--- src/rtl/prog_ctr.sv ---
// Program counter and branch unit with a writable branch-target LUT
// and a Start/Ack run handshake toward the host.
module prog_ctr #(
  parameter int unsigned PCW        = 10,
  parameter int unsigned LUTW       = 4,
  parameter logic [PCW-1:0] START_ADDR = '0
) (
  input  logic            Clk,
  input  logic            Reset,
  input  logic            Start,
  input  logic            Halt,
  input  logic            Jump,
  input  logic            BranchZ,
  input  logic            BranchNZ,
  input  logic            Zero,
  input  logic [LUTW-1:0] LutIdx,
  input  logic            LutWe,
  input  logic [PCW-1:0]  LutWdata,
  output logic [PCW-1:0]  ProgCtr,
  output logic            Running,
  output logic            Ack
);

  localparam int unsigned NLUT = 1 << LUTW;

  typedef enum logic [1:0] {
    IDLE = 2'd0,
    RUN  = 2'd1,
    DONE = 2'd2
  } state_t;

  state_t         state;
  logic [PCW-1:0] lut [NLUT];
  logic [PCW-1:0] target;
  logic           take;

  assign target = lut[LutIdx];
  assign take   = Jump
                | (BranchZ & Zero)
                | (BranchNZ & ~Zero);

  always_ff @(posedge Clk) begin
    if (!Reset) begin
      state   <= IDLE;
      ProgCtr <= START_ADDR;
      Running <= 1'b0;
      Ack     <= 1'b0;
      for (int i = 0; i < NLUT; i++)
        lut[i] <= '0;
    end else if (Start) begin
      state   <= RUN;
      ProgCtr <= START_ADDR;
      Running <= 1'b1;
      Ack     <= 1'b0;
    end else begin
      unique case (state)
        IDLE: begin
          if (LutWe)
            lut[LutIdx] <= LutWdata;
        end
        RUN: begin
          // Halt outranks any jump/branch on the same instruction
          if (Halt) begin
            state   <= DONE;
            Running <= 1'b0;
            Ack     <= 1'b1;
          end else if (take) begin
            ProgCtr <= target;
          end else begin
            ProgCtr <= ProgCtr + 1'b1;
          end
        end
        DONE: begin
          Ack <= 1'b1;
        end
        default: begin
          state   <= IDLE;
          Running <= 1'b0;
          Ack     <= 1'b0;
        end
      endcase
    end
  end

endmodule

--- config.mk ---
export PLATFORM = ihp-sg13g2
export DESIGN_NAME = prog_ctr
export DESIGN_NICKNAME = d
export VERILOG_FILES = /design/src/rtl/prog_ctr.sv
export SDC_FILE = /design/constraint.sdc
export NUM_CORES = 1
export LEC_CHECK = 0
export ABC_AREA = 0
export BUFFER_PORTS_ARGS = -buffer_cell sg13g2_buf_4
export CORE_MARGIN = 20
export CORE_UTILIZATION = 49
export DETAILED_ROUTE_END_ITERATION = 16
export PLACE_DENSITY = 0.71
export SETUP_SLACK_MARGIN = 0.05
export SLEW_MARGIN = 40
export SYNTH_ARGS = -nofsm -noshare
export SYNTH_HDL_FRONTEND = slang
export SYNTH_SLANG_ARGS = --single-unit
--- constraint.sdc ---
create_clock -name Clk -period 1.1 [get_ports Clk]
set_input_delay 0.165 -clock Clk [delete_from_list [all_inputs] [get_ports Clk]]
set_output_delay 0.165 -clock Clk [all_outputs]
set_load 0.1 [all_outputs]
==> results.txt, run 1 <==
The synthesized design contains 173 register bits. The run gives 1.33 ns as the data required time at the worst endpoint. The maximum fanout count along the critical path was 8. The total global routing track utilization is 9.532%, and the post-detailed-routing wire length is 35520 um. In this run the power density over the cells is 714.1 mW/mm^2. For the total count of max-transition violations in the final report, the log shows 0.

Synthesis instantiated 32 different standard cells from the library. Counting every sink on the clock net gives 173. For this run, global-route usage on Metal2 was measured as 23.71%. The repair_antennas step left the layout with diodes totalling 0. Initial antenna violation count: 0. TritonCTS built the clock tree. Of the total power, registers draw 54.0%. In the final design database the tool counted 1359 nets.

Cell at the root of the clock tree: sg13g2_buf_8. The total count of hold-check failures in the final report is 0. The share of total power dissipated in combinational logic is 5.4%. The most frequent standard cell in the layout excluding fill and tap cells was sg13g2_nand2_1. For this run, the leading register cell type out of synthesis is sg13g2_dfrbpq_1. In the global route stage, Metal4 resource usage came out at 0.1633%.

The most prevalent standard cell on the critical path was sg13g2_buf_8. The actual slew at the worst max-slew pin is 0.2400 ns, and the minimum hold slack is 0.07432 ns. STA classifies the critical path endpoint as a flop. Traced cell by cell, the critical path runs through nor2_2 > nand4_1 > buf_4 > nor3_2 > buf_8 > buf_8 > nand2_2 > o21ai_1. The checks that failed: max-fanout violations, negative setup slack. The run gives 0.04899 sq mm as the total die area. The logs give 1 for the number of warnings issued by yosys and -0.02669 ns for the smallest setup slack after layout. The final routed DRC violation total is 0, and the length of routed Metal3 wiring is 15300 um.

The internal portion of the total power is 13.33 mW. Length of the first detailed-routing pass in iterations: 4. The logs give 7830 for the overall via count from detail_route and 90.43% for the relative max-transition margin. The design received a total of 0 well taps at floorplan.

The total overflow left after global routing is 0. The logs give 1 for the number of max-fanout violations in the final report and 69.35% for the final cell utilization of the core. Across the run, the number of max-cap violations was 0.

Summing internal, switching and leakage power gives 15.92 mW. Initial core utilization: 50.12%. The flow ran to the end, but the final reports show violations. Pin count of the biggest net entering global routing: 17. The worst voltage drop across the vdd grid came out at 32460 uV. The run gives 40.7% as the relative contribution of the clock network to total power. The peak-usage layer in the global routing report is Metal2. Synthesis handed over a netlist of 946 instances. The routed wire length per instance came out at 26.35 um. Global routing used 15.19% of the available Metal3 tracks. In this run the worst hold path is classified as input port to flop. In this run switching power makes up 16.28% of total power. The die boundary height works out to 221.3 um. For the wire length of the first global-routing pass, the log shows 53570 um.

The library cells used most frequently in the layout, excluding fill and tap cells, are sg13g2_nand2_1 (253), sg13g2_o21ai_1 (180), sg13g2_tiehi (173). The sum of negative setup slack was -0.03798 ns; the final RePlAce weighted congestion was 0.4728. After synthesis, the mean cell area works out to 17.03 sq um.

The post-route netlist has 21.36% of its cells at a drive strength greater than 1. The violation count after the first detailed-routing iteration is 402, and the arrival time at the worst endpoint is 1.36 ns. The floorplan step defined a core boundary enclosing 0.03215 sq mm. The wire length the detailed router placed on Metal2 was 18660 um. The initialized floorplan defines 47 standard-cell rows. The power spent charging and discharging nets came out at 2.592 mW. The setup path with the least slack is of type flop to flop.

The logs give 3 for the maximum buffer depth of the clock tree and 0.005547 ns for the setup skew after layout. The worst setup path is launched from a flop. Setup repair after global routing could not meet its margin everywhere. Timing would allow up to 0.8876 GHz. The I/O pin total is 35, and the remaining number of nets flagged by the antenna check after routing is 0.

The time the worst path needs with I/O delays and setup was 1.127 ns. Clock-pin slew was measured on the worst setup and hold paths at 0.03 ns. The logs give 7981 for the via count of the first global-routing pass and 49 for the number of buffers added by the clock tree synthesis step. Dividing the detail-routed via count by the number of cells gives 5.809. Relative to the synthesized area, the layout overhead comes to 38.38%.

The reported leakage power was 804.1 nW; the portion of the clock cycle consumed by the worst path in the final layout was 102.4%. The HPWL after detailed placement is 25580 um. Setup violations remaining at the end of the flow were counted as 4.

The largest individual stage delay along the critical path comes from the cell sg13g2_dfrbpq_2. Clock latency on the worst-skew pair: 0.38 ns. Buffers placed on the I/O ports in this run total 34.

Total length of routed Metal4 wires: 1549 um. The chip width is 221.3 um, and the proportion of synthesized chip area in sequential cells is 52.60%. The synthesized area is 0.01611 sq mm, and the number of levels the H-tree was split into is 5. In this design, the stage delay of the slowest critical-path cell is 0.19 ns.
## cell usage after synthesis (5+ instances only)
master | number | area (sq um)
sg13g2_nand4_1 | 6 | 65.32
sg13g2_o21ai_1 | 180 | 1633
sg13g2_a22oi_1 | 10 | 108.5
sg13g2_nand2b_1 | 5 | 45.36
sg13g2_a21oi_1 | 10 | 90.72
sg13g2_nand3_1 | 27 | 244.9
sg13g2_mux2_1 | 25 | 453.6
sg13g2_nor2_1 | 18 | 130.6
sg13g2_and2_1 | 5 | 45.36
sg13g2_buf_4 | 10 | 145.2
sg13g2_buf_1 | 41 | 297.6
sg13g2_buf_2 | 41 | 372.0
sg13g2_and4_1 | 6 | 87.09
sg13g2_nand2_1 | 308 | 2235
sg13g2_inv_1 | 16 | 87.09
sg13g2_nor2b_1 | 5 | 45.36
sg13g2_dfrbpq_1 | 173 | 8475
sg13g2_mux4_1 | 29 | 1105
## metrics by stage
step / setup slack, ns / cell area (sq um) / cells
finish: -0.02669 / 22300 / 1348
global route: -0.08532 / 22300 / 1348
CTS: -0.02076 / 21680 / 1329
detailed placement: -0.2201 / 19370 / 1248
global placement: -0.2087 / 19370 / 1248
floorplan: -0.08269 / 17610 / 1118
## routing by layer
metal	share of wire, %	vias to the layer above
Metal1	-	3986
Metal5	0.039	-
Metal2	53	3572
Metal3	43	270
Metal4	4.4	2
## area by class of cell
class / count / area (sq um)
fill: 1449 / 9854
sequential: 173 / 8493
multi-input combinational: 661 / 6949
timing repair buffer: 262 / 3928
clock buffer: 50 / 1511
tie: 173 / 1256
inverter: 16 / 87.09
clock inverter: 13 / 70.76
## what timing repair did
action	4_1_cts	5_1_grt
gates resized for setup	60	70
hold endpoints to repair	43	4
setup buffers	8	18
setup endpoints to repair	151	168
pin swaps	8	35
hold buffers	10	1
## state kept, by name, summed over array words and instances, names as in the netlist
| register | flops |
|---|---|
| Ack | 1 |
| ProgCtr | 10 |
| Running | 1 |
| lut | 160 |
| state | 1 |
## critical path, delay by kind of cell (launching register included)
| family | cells | cell delay, ns |
|---|---|---|
| flip-flops | 1 | 0.19 |
| buffers and inverters | 3 | 0.35 |
| AND/OR/NAND/NOR | 4 | 0.36 |
| AO/OA/AOI/OAI | 1 | 0.07 |
## final timing paths
kind | slack (ns) | cells after the start | endpoint | start
max | -0.03 | 8 | lut[13][1] | state[1]
min | 0.07 | 4 | Running | Start
max reg2reg | -0.03 | 8 | lut[13][1] | state[1]
min reg2reg | 0.29 | 2 | lut[2][7] | lut[2][7]
## power groups by stage
| stage | Combinational (mW) | Sequential, mW | Clock, mW |
|---|---|---|---|
| 2_1_floorplan | 0.472 | 8.69 | 0 |
| 3_3_place_gp | 0.756 | 8.66 | 0 |
| 3_5_place_dp | 0.761 | 8.67 | 0 |
| 4_1_cts | 0.801 | 8.59 | 6.49 |
| 5_1_grt | 0.916 | 8.59 | 6.80 |
| 6_report | 0.854 | 8.59 | 6.48 |
## cell families after synthesis
logic type      Yosys count  share of synthesized area, %
xor+xnor                  5                        0.4505
mux                      54                         9.674
other cells               1                       0.04505
buf+inv                 111                         6.036
simple gates            397                         19.39
flops                   173                         52.60
compound gates          205                         11.80
No activity file was read; power rests on OpenSTA's default activity.
==> run 2, diff against run 1 <==
--- a/config.mk
+++ b/config.mk
@@ -7,10 +7,11 @@
 export LEC_CHECK = 0
 export ABC_AREA = 0
 export BUFFER_PORTS_ARGS = -buffer_cell sg13g2_buf_4
+export CAP_MARGIN = 20
 export CORE_MARGIN = 20
-export CORE_UTILIZATION = 49
+export CORE_UTILIZATION = 55
 export DETAILED_ROUTE_END_ITERATION = 16
-export PLACE_DENSITY = 0.71
+export PLACE_DENSITY = 0.79
 export SETUP_SLACK_MARGIN = 0.05
 export SLEW_MARGIN = 40
 export SYNTH_ARGS = -nofsm -noshare
==> run 2 against run 1 <==
Compared with the run above:
- the run still ends with max-fanout violations, negative setup slack unresolved
- worst hold slack lost 0.0054 ns
- largest power group unchanged
- sequential cell count did not move
- critical path type unchanged
- first-iteration DRC count rose by 110%
- critical endpoint is now ProgCtr[1]
- highest routed layer unchanged
- critical path depth is 1 higher
- register-to-register slack got worse by 0.12 ns
- clock power up 2%
==> results.txt, run 2 (synthesis results as in run 1) <==
For the number of clock sinks seen by CTS, the log shows 173. The worst-case IR drop observed on VDD is 8893 uV. The routed layout has 8930 vias. Number of nets in the finished design: 1377. The time the worst path needs with I/O delays and setup came out at 1.249 ns. The smallest setup slack after layout was -0.1487 ns. The total count of max-transition violations in the final report is 0, and the portion of total power attributed to combinational logic is 5.7%. For the relative max-transition margin, the log shows 89.77%. The tools report the cell at the root of the clock tree as sg13g2_buf_8. After detailed routing, the average wire length per cell comes to 32.14 um. The logs give 49 for the number of buffers added by the clock tree synthesis step and 0 for the initial antenna violation count. The chip width is 211.2 um. The flip-flop count of the largest register, all copies and words added was 160.

Before antenna repair, the detailed router went through 5 iterations. The clock transition at the registers of the reported paths came out at 0.03 ns. The H-tree generated during clock tree synthesis spans 5 levels.

For the worst setup path, the data arrival time is 1.48 ns. The tools report the via count of the first global-routing pass as 8097. Most frequent standard cell in the layout excluding fill and tap cells: sg13g2_nand2_1. For the count of placed standard cells including taps, the log shows 1242. The run gives 13.34 mW as the cell internal power dissipation. The worst register-to-register path begins at Running.

The kind of critical path was flop to flop. TritonCTS built the clock tree. In this run the power density over the cells is 712.0 mW/mm^2. Derived from the worst setup path, the maximum achievable clock frequency is 0.8008 GHz. Detailed placement ended at an HPWL of 25750 um. In this run the worst setup path begins at Running. The register with the most flip-flops in the final layout is lut.

The slowest stage of the critical path belongs to the cell sg13g2_dfrbpq_2. The post-detailed-routing wire length came out at 43910 um. The final cell utilization of the core was 79.69%. The top cell types in the final layout, fill and taps aside, are sg13g2_nand2_1 (214), sg13g2_o21ai_1 (180), sg13g2_tiehi (173). The tools report the total of fill cells in the finished design as 923.

For the final routed DRC violation total, the log shows 0. The origin of the worst min-delay path was Start. The logs give 56.69% for the initial core utilization and 1366 for the final cell count without fillers. Entering global routing, the biggest net connects 17 pins. In this run the static leakage power is 596.2 nW.

In this run the core area contains 44 standard-cell rows. Relative to the synthesized area, the layout overhead comes to 40.56%. In the final layout, the registers with the most flip-flops are lut (160), ProgCtr (10). Kind of end point of the critical path: a flop.

The worst hold path belongs to the class input port to flop. The completed layout was analyzed and its total power is 16.12 mW. The clock latency on the worst-skew pair is 0.38 ns.

The logs give 3 for the maximum buffer depth of the clock tree and 0 for the total count of hold-check failures in the final report. Of the total power, registers draw 53.3%. Along the worst path, the maximum fanout reaches 4. Relative contribution of the clock network to total power: 41.0%.

On the worst path, the slowest cell contributes a delay of 0.19 ns. In this run the tool buffered the top-level ports with 34 buffer cells. The violation count after the first detailed-routing iteration is 827.

The routed via count divided by cell count was 6.537. For the power spent charging and discharging nets, the log shows 2.783 mW. In this run the count of I/O pins placed on the die edge is 35. The critical path goes through buf_1 > nor2b_2 > nand2b_1 > buf_2 > buf_8 > nor2_2 > buf_2 > o21ai_1 > o21ai_1. The logs give 160 for the final count of negative-setup-slack endpoints and 1.33 ns for the data required time at the worst endpoint. Setup repair after global routing could not meet its margin everywhere. Once detail routing completed, the nets flagged for antenna violations numbered 0.

The run finished, with violations left. At the end of routability-driven placement, the weighted congestion stood at 0.5254. The number of max-fanout violations in the final report is 1. Wire length of the first global-routing pass: 58580 um. In the global route stage, overall resource usage came out at 11.43%. Across the routed clock network, the largest skew measured is 0.008529 ns. The floorplan step defined a core boundary enclosing 0.02842 sq mm. In the finished design, the share of the clock period the worst path needs comes to 113.5%.

Critical path launch point type: a flop. The share of post-route cells with drive strength above 1 works out to 25.77%. Global routing finished with a remaining overflow of 0. Measured along the y axis, the die boundary spans 211.2 um. The number of max-capacitance violations reported is 0, and the actual slew at the worst max-slew pin is 0.2564 ns. The checks that failed: max-fanout violations, negative setup slack.

Net switching is 17.26% of the power. For this floorplan the total number of well-tap instances is 0. The die covers 0.04459 sq mm. 0 antenna diodes ended up in the layout.
-- run 2: cell types whose count changed in the layout (fill, tap and decap cells not counted), moves of 2 or more --
cell,delta
sg13g2_nand2_1,-39
sg13g2_nand2_2,+39
sg13g2_buf_2,+31
sg13g2_buf_1,-10
sg13g2_buf_4,-6
sg13g2_buf_8,+2
-- run 2: layout make-up --
| type | count | area, sq um | area share [%] |
|---|---|---|---|
| clock inverter | 13 | 70.76 | 0.3125 |
| tie | 173 | 1256 | 5.544 |
| multi-input combinational | 661 | 7089 | 31.30 |
| inverter | 16 | 87.09 | 0.3846 |
| timing repair buffer | 280 | 4142 | 18.29 |
| sequential | 173 | 8491 | 37.49 |
| clock buffer | 50 | 1511 | 6.674 |
-- run 2: power by group through the flow --
stage	clock [mW]	combinational [mW]	sequential, mW
6_report	6.61	0.922	8.59
5_1_grt	6.90	0.968	8.59
4_1_cts	6.49	0.825	8.59
3_5_place_dp	0	0.763	8.67
3_3_place_gp	0	0.752	8.66
2_1_floorplan	0	0.472	8.69
-- run 2: metrics by stage --
stage / setup slack (ns) / TNS, ns / cell area, sq um / hold WS [ns]
floorplan: -0.08269 / -0.2966 / 17610 / 0.2664
global placement: -0.1905 / -16.02 / 19250 / 0.2763
detailed placement: -0.3005 / -33.93 / 19250 / 0.2806
CTS: -0.03465 / -0.6265 / 21760 / 0.04793
global route: -0.2147 / -19.91 / 22650 / 0.04640
finish: -0.1487 / -9.263 / 22650 / 0.06896
-- run 2: final timing paths --
check        depth (start not counted)          to  slack [ns]
max                                  9  ProgCtr[1]       -0.15
min                                  4     Running        0.07
min reg2reg                          2   lut[7][5]        0.29
max reg2reg                          9  ProgCtr[1]       -0.15
-- run 2: repair_timing --
action,in CTS,in global routing
endpoints found under the setup margin,161,173
gates resized for setup,85,122
endpoints found under the hold margin,45,0
pin swaps,29,28
setup buffers,31,23
cloned,0,0
hold buffers,11,0
-- run 2: critical path, delay by kind of cell, from the launching register on --
family	cells	cell delay (ns)
simple gates	3	0.31
flops	1	0.19
buf+inv	4	0.39
compound gates	2	0.21
-- run 2: routing by layer --
| metal | global-route usage (%) | wire [um] |
|---|---|---|
| Metal2 | 30.00 | 21390 |
| Metal3 | 16.72 | 17150 |
| Metal4 | 0.5752 | 5303 |
| Metal5 | 0 | 62 |
==> run 3, diff against run 2 <==
--- a/config.mk
+++ b/config.mk
@@ -13,6 +13,7 @@
 export DETAILED_ROUTE_END_ITERATION = 16
 export PLACE_DENSITY = 0.79
 export SETUP_SLACK_MARGIN = 0.05
+export SKIP_CTS_REPAIR_TIMING = 1
 export SLEW_MARGIN = 40
 export SYNTH_ARGS = -nofsm -noshare
 export SYNTH_HDL_FRONTEND = slang
==> run 3 against run 2 <==
Compared with the run above:
- the run ends with negative hold slack, max-fanout violations, negative setup slack unresolved
- critical path depth is the same
- count of clock-buffer cells in the layout stayed put
- design area rose by 0.91%
- sequential share of layout area down 0.34 points
- combinational power about the same
- core utilization up 0.72 points
- via count increased by 0.86%
- routed wire length is 1.5% higher
- critical endpoint is now ProgCtr[2]
- first-iteration DRC count shrank 0.12%
- power is essentially flat
- critical path type unchanged
- clock power hardly changed
==> results.txt, run 3 (synthesis results as in run 1) <==
The tools report the maximum buffer depth of the clock tree as 3. The congestion estimate from routability-driven global placement came to 0.5254. The total global routing track utilization was 10.38%. Critical path launch point type: a flop.

The tools report the arrival time at the worst endpoint as 1.52 ns. After global routing the overflow that remains totals 0. The tools report the endpoint of the worst register-to-register path as ProgCtr[2]. Setup repair after global routing could not meet its margin everywhere.

The cell area after placement was 0.01925 sq mm. The cell at the root of the clock tree was sg13g2_buf_8. Summing all flip-flop and latch instances after layout gives 0.008491 sq mm. For this configuration, the core starts out at a cell density of 56.69%. After the first detailed-routing iteration, the DRC count stood at 826. Across the run, the number of max-cap violations was 0. The smallest setup slack after layout was -0.1791 ns; the sequential share of power was 53.3%. In the final layout, the registers with the most flip-flops are lut (160), ProgCtr (10). Path category of the worst min-delay check: input port to flop. Subtracting the final worst setup slack from the clock period gives 1.279 ns.

Number of nets in the finished design: 1370. The tools report the reported leakage power as 594.7 nW. The switching portion of total power came out at 17.25%. The routed via count divided by cell count is 6.628, and the detailed-placement wirelength estimate is 25750 um.

The first detailed-routing pass took 4 iterations. Cells fill 80.41% of the core in the end. From synthesis to final layout, the design area changed by 41.84%.

The die boundary height is 211.2 um. Tap insertion was completed with 0 tapcells. The cell depth of the worst hold path came out at 3. Floorplan row count: 44. In the final layout, the multi-input gates occupy 0.007172 sq mm. The checks that failed: negative hold slack, max-fanout violations, negative setup slack. Detailed routing inserted a total of 9007 vias. The power density over the cells was 705.1 mW/mm^2; the minimum hold slack was -0.01823 ns. For this design, the slowest cell found on the critical path is sg13g2_dfrbpq_2. For the total count of max-transition violations in the final report, the log shows 0.

Summed over all nets, the switching power comes to 2.779 mW. The delay of the slowest critical-path stage was 0.19 ns. Walking the worst path, the cells encountered are buf_1 > nor2b_2 > nand2b_1 > buf_2 > buf_4 > nor2_2 > buf_1 > o21ai_1 > o21ai_1. Setup violations remaining at the end of the flow were counted as 157.

The data required time at the worst endpoint was 1.34 ns. Measured against its own limit, the worst slew margin works out to 85.79%. The fmax was 0.7818 GHz; the count of placed standard cells including taps was 1242.

The tools report the I/O pin total as 35. The chip width was 211.2 um. The run finished, with violations left. In this run the tool buffered the top-level ports with 34 buffer cells. The worst voltage drop across the vdd grid came out at 12050 uV.

In this run, the clock network consumes 41.0% of the power. For hold timing, the worst endpoint is lut[1][9]. The total die area is 0.04459 sq mm, and the clock transition at the registers of the reported paths is 0.03 ns.

For the pin with the worst max-slew slack, the measured transition is 0.3563 ns. The floorplan step defined a core boundary enclosing 0.02842 sq mm. The run gives 0.02285 sq mm as the area of all placed cells without fillers.

The final cell count without fillers was 1359; the number of clock sinks seen by CTS was 173. The number of antenna diodes in the final layout is 0. Of all nets on the critical path, the largest fanout is 5. The clock arrives with 0.007803 ns of skew.

After detailed routing, the average wire length per cell comes to 32.80 um. The run gives 0 as the remaining number of nets flagged by the antenna check after routing. The total count of hold-check failures in the final report is 4. The share of total power dissipated in combinational logic is 5.7%. The worst register-to-register path has a setup slack of -0.18 ns. The most frequent standard cell in the layout excluding fill and tap cells was sg13g2_nand2_1. Counting flops per register, the top entry is lut. After detailed routing, the number of remaining DRC violations is 0. TritonCTS built the clock tree. The register with the most flip-flops in the layout has 160 of them.

The run gives 13.33 mW as the cell internal power dissipation. After layout, the worst path uses 116.3% of the clock period. The startpoint identified for the worst hold timing path is LutWdata[9]. The total of fill cells in the finished design came out at 891. Kind of critical path: flop to flop. The wire length of the first global-routing pass is 53610 um. Launch point of the worst reg-to-reg path: Running. The initial antenna violation count is 0. The via count of the first global-routing pass was 7810.

The worst register-to-register path has a depth of 9. For the clock latency on the worst-skew pair, the log shows 0.38 ns. Total power of the final layout: 16.11 mW. The routed design has 44570 um of wire.

The logs give 49 for the number of buffers added by the clock tree synthesis step and 1 for the number of max-fanout violations in the final report. STA classifies the critical path endpoint as a flop. Leaving out fill and tap cells, the most frequent cells in the layout are sg13g2_nand2_1 (190), sg13g2_o21ai_1 (180), sg13g2_tiehi (173). Entering global routing, the biggest net connects 17 pins. The share of post-route cells with drive strength above 1 is 26.78%, and the number of levels the H-tree was split into is 5.
run 3: changes by cell type in the layout (fill, tap and decap cells not counted), sizes merged:
cell | previous run | this run
buf | 319 | 314
dlygate4sd3 | 11 | 9
run 3: how the worst max path moves through the flow:
stage                 endpoint       start  slack, ns  cells past startpoint
floorplan           ProgCtr[7]  ProgCtr[1]      -0.08                      6
global placement     lut[1][5]       Reset      -0.19                      8
detailed placement   lut[4][6]       Reset      -0.30                      9
CTS                  lut[1][6]     Running      -0.15                      7
global route         lut[6][3]     Running      -0.24                      8
finish              ProgCtr[2]     Running      -0.18                      9
run 3: power by group through the flow:
stage	logic [mW]	registers, mW	clock network (mW)
finish	0.924	8.59	6.60
floorplan	0.472	8.69	0
detailed placement	0.763	8.67	0
global route	0.969	8.59	6.88
CTS	0.769	8.59	6.49
global placement	0.752	8.66	0
run 3: metrics by stage:
stage / hold slack (ns) / worst slack (ns) / setup TNS, ns
2_1_floorplan: 0.2664 / -0.08269 / -0.2966
3_3_place_gp: 0.2763 / -0.1905 / -16.02
3_5_place_dp: 0.2806 / -0.3005 / -33.93
4_1_cts: -0.04888 / -0.1537 / -3.747
5_1_grt: -0.04009 / -0.2424 / -23.64
6_report: -0.01823 / -0.1791 / -10.71
run 3: worst max-delay path, delay by kind of cell, from the launching register on:
| family | cells | cell delay (ns) |
|---|---|---|
| buffers and inverters | 4 | 0.40 |
| AOI/OAI and AO/OA | 2 | 0.24 |
| DFF | 1 | 0.19 |
| and+or+nand+nor | 3 | 0.32 |
run 3: metal layers:
| metal | wire [um] | GRT usage [%] | part of all wire (%) |
|---|---|---|---|
| Metal5 | 73 | 0 | 0.16 |
| Metal4 | 4959 | 0.4463 | 11 |
| Metal3 | 17600 | 16.12 | 39 |
| Metal2 | 21940 | 26.14 | 49 |
run 3: cell type report:
type | instances | area share, %
sequential | 173 | 37.16
multi-input combinational | 661 | 31.39
timing repair buffer | 273 | 18.66
clock buffer | 50 | 6.614
tie | 173 | 5.494
inverter | 16 | 0.3811
clock inverter | 13 | 0.3096
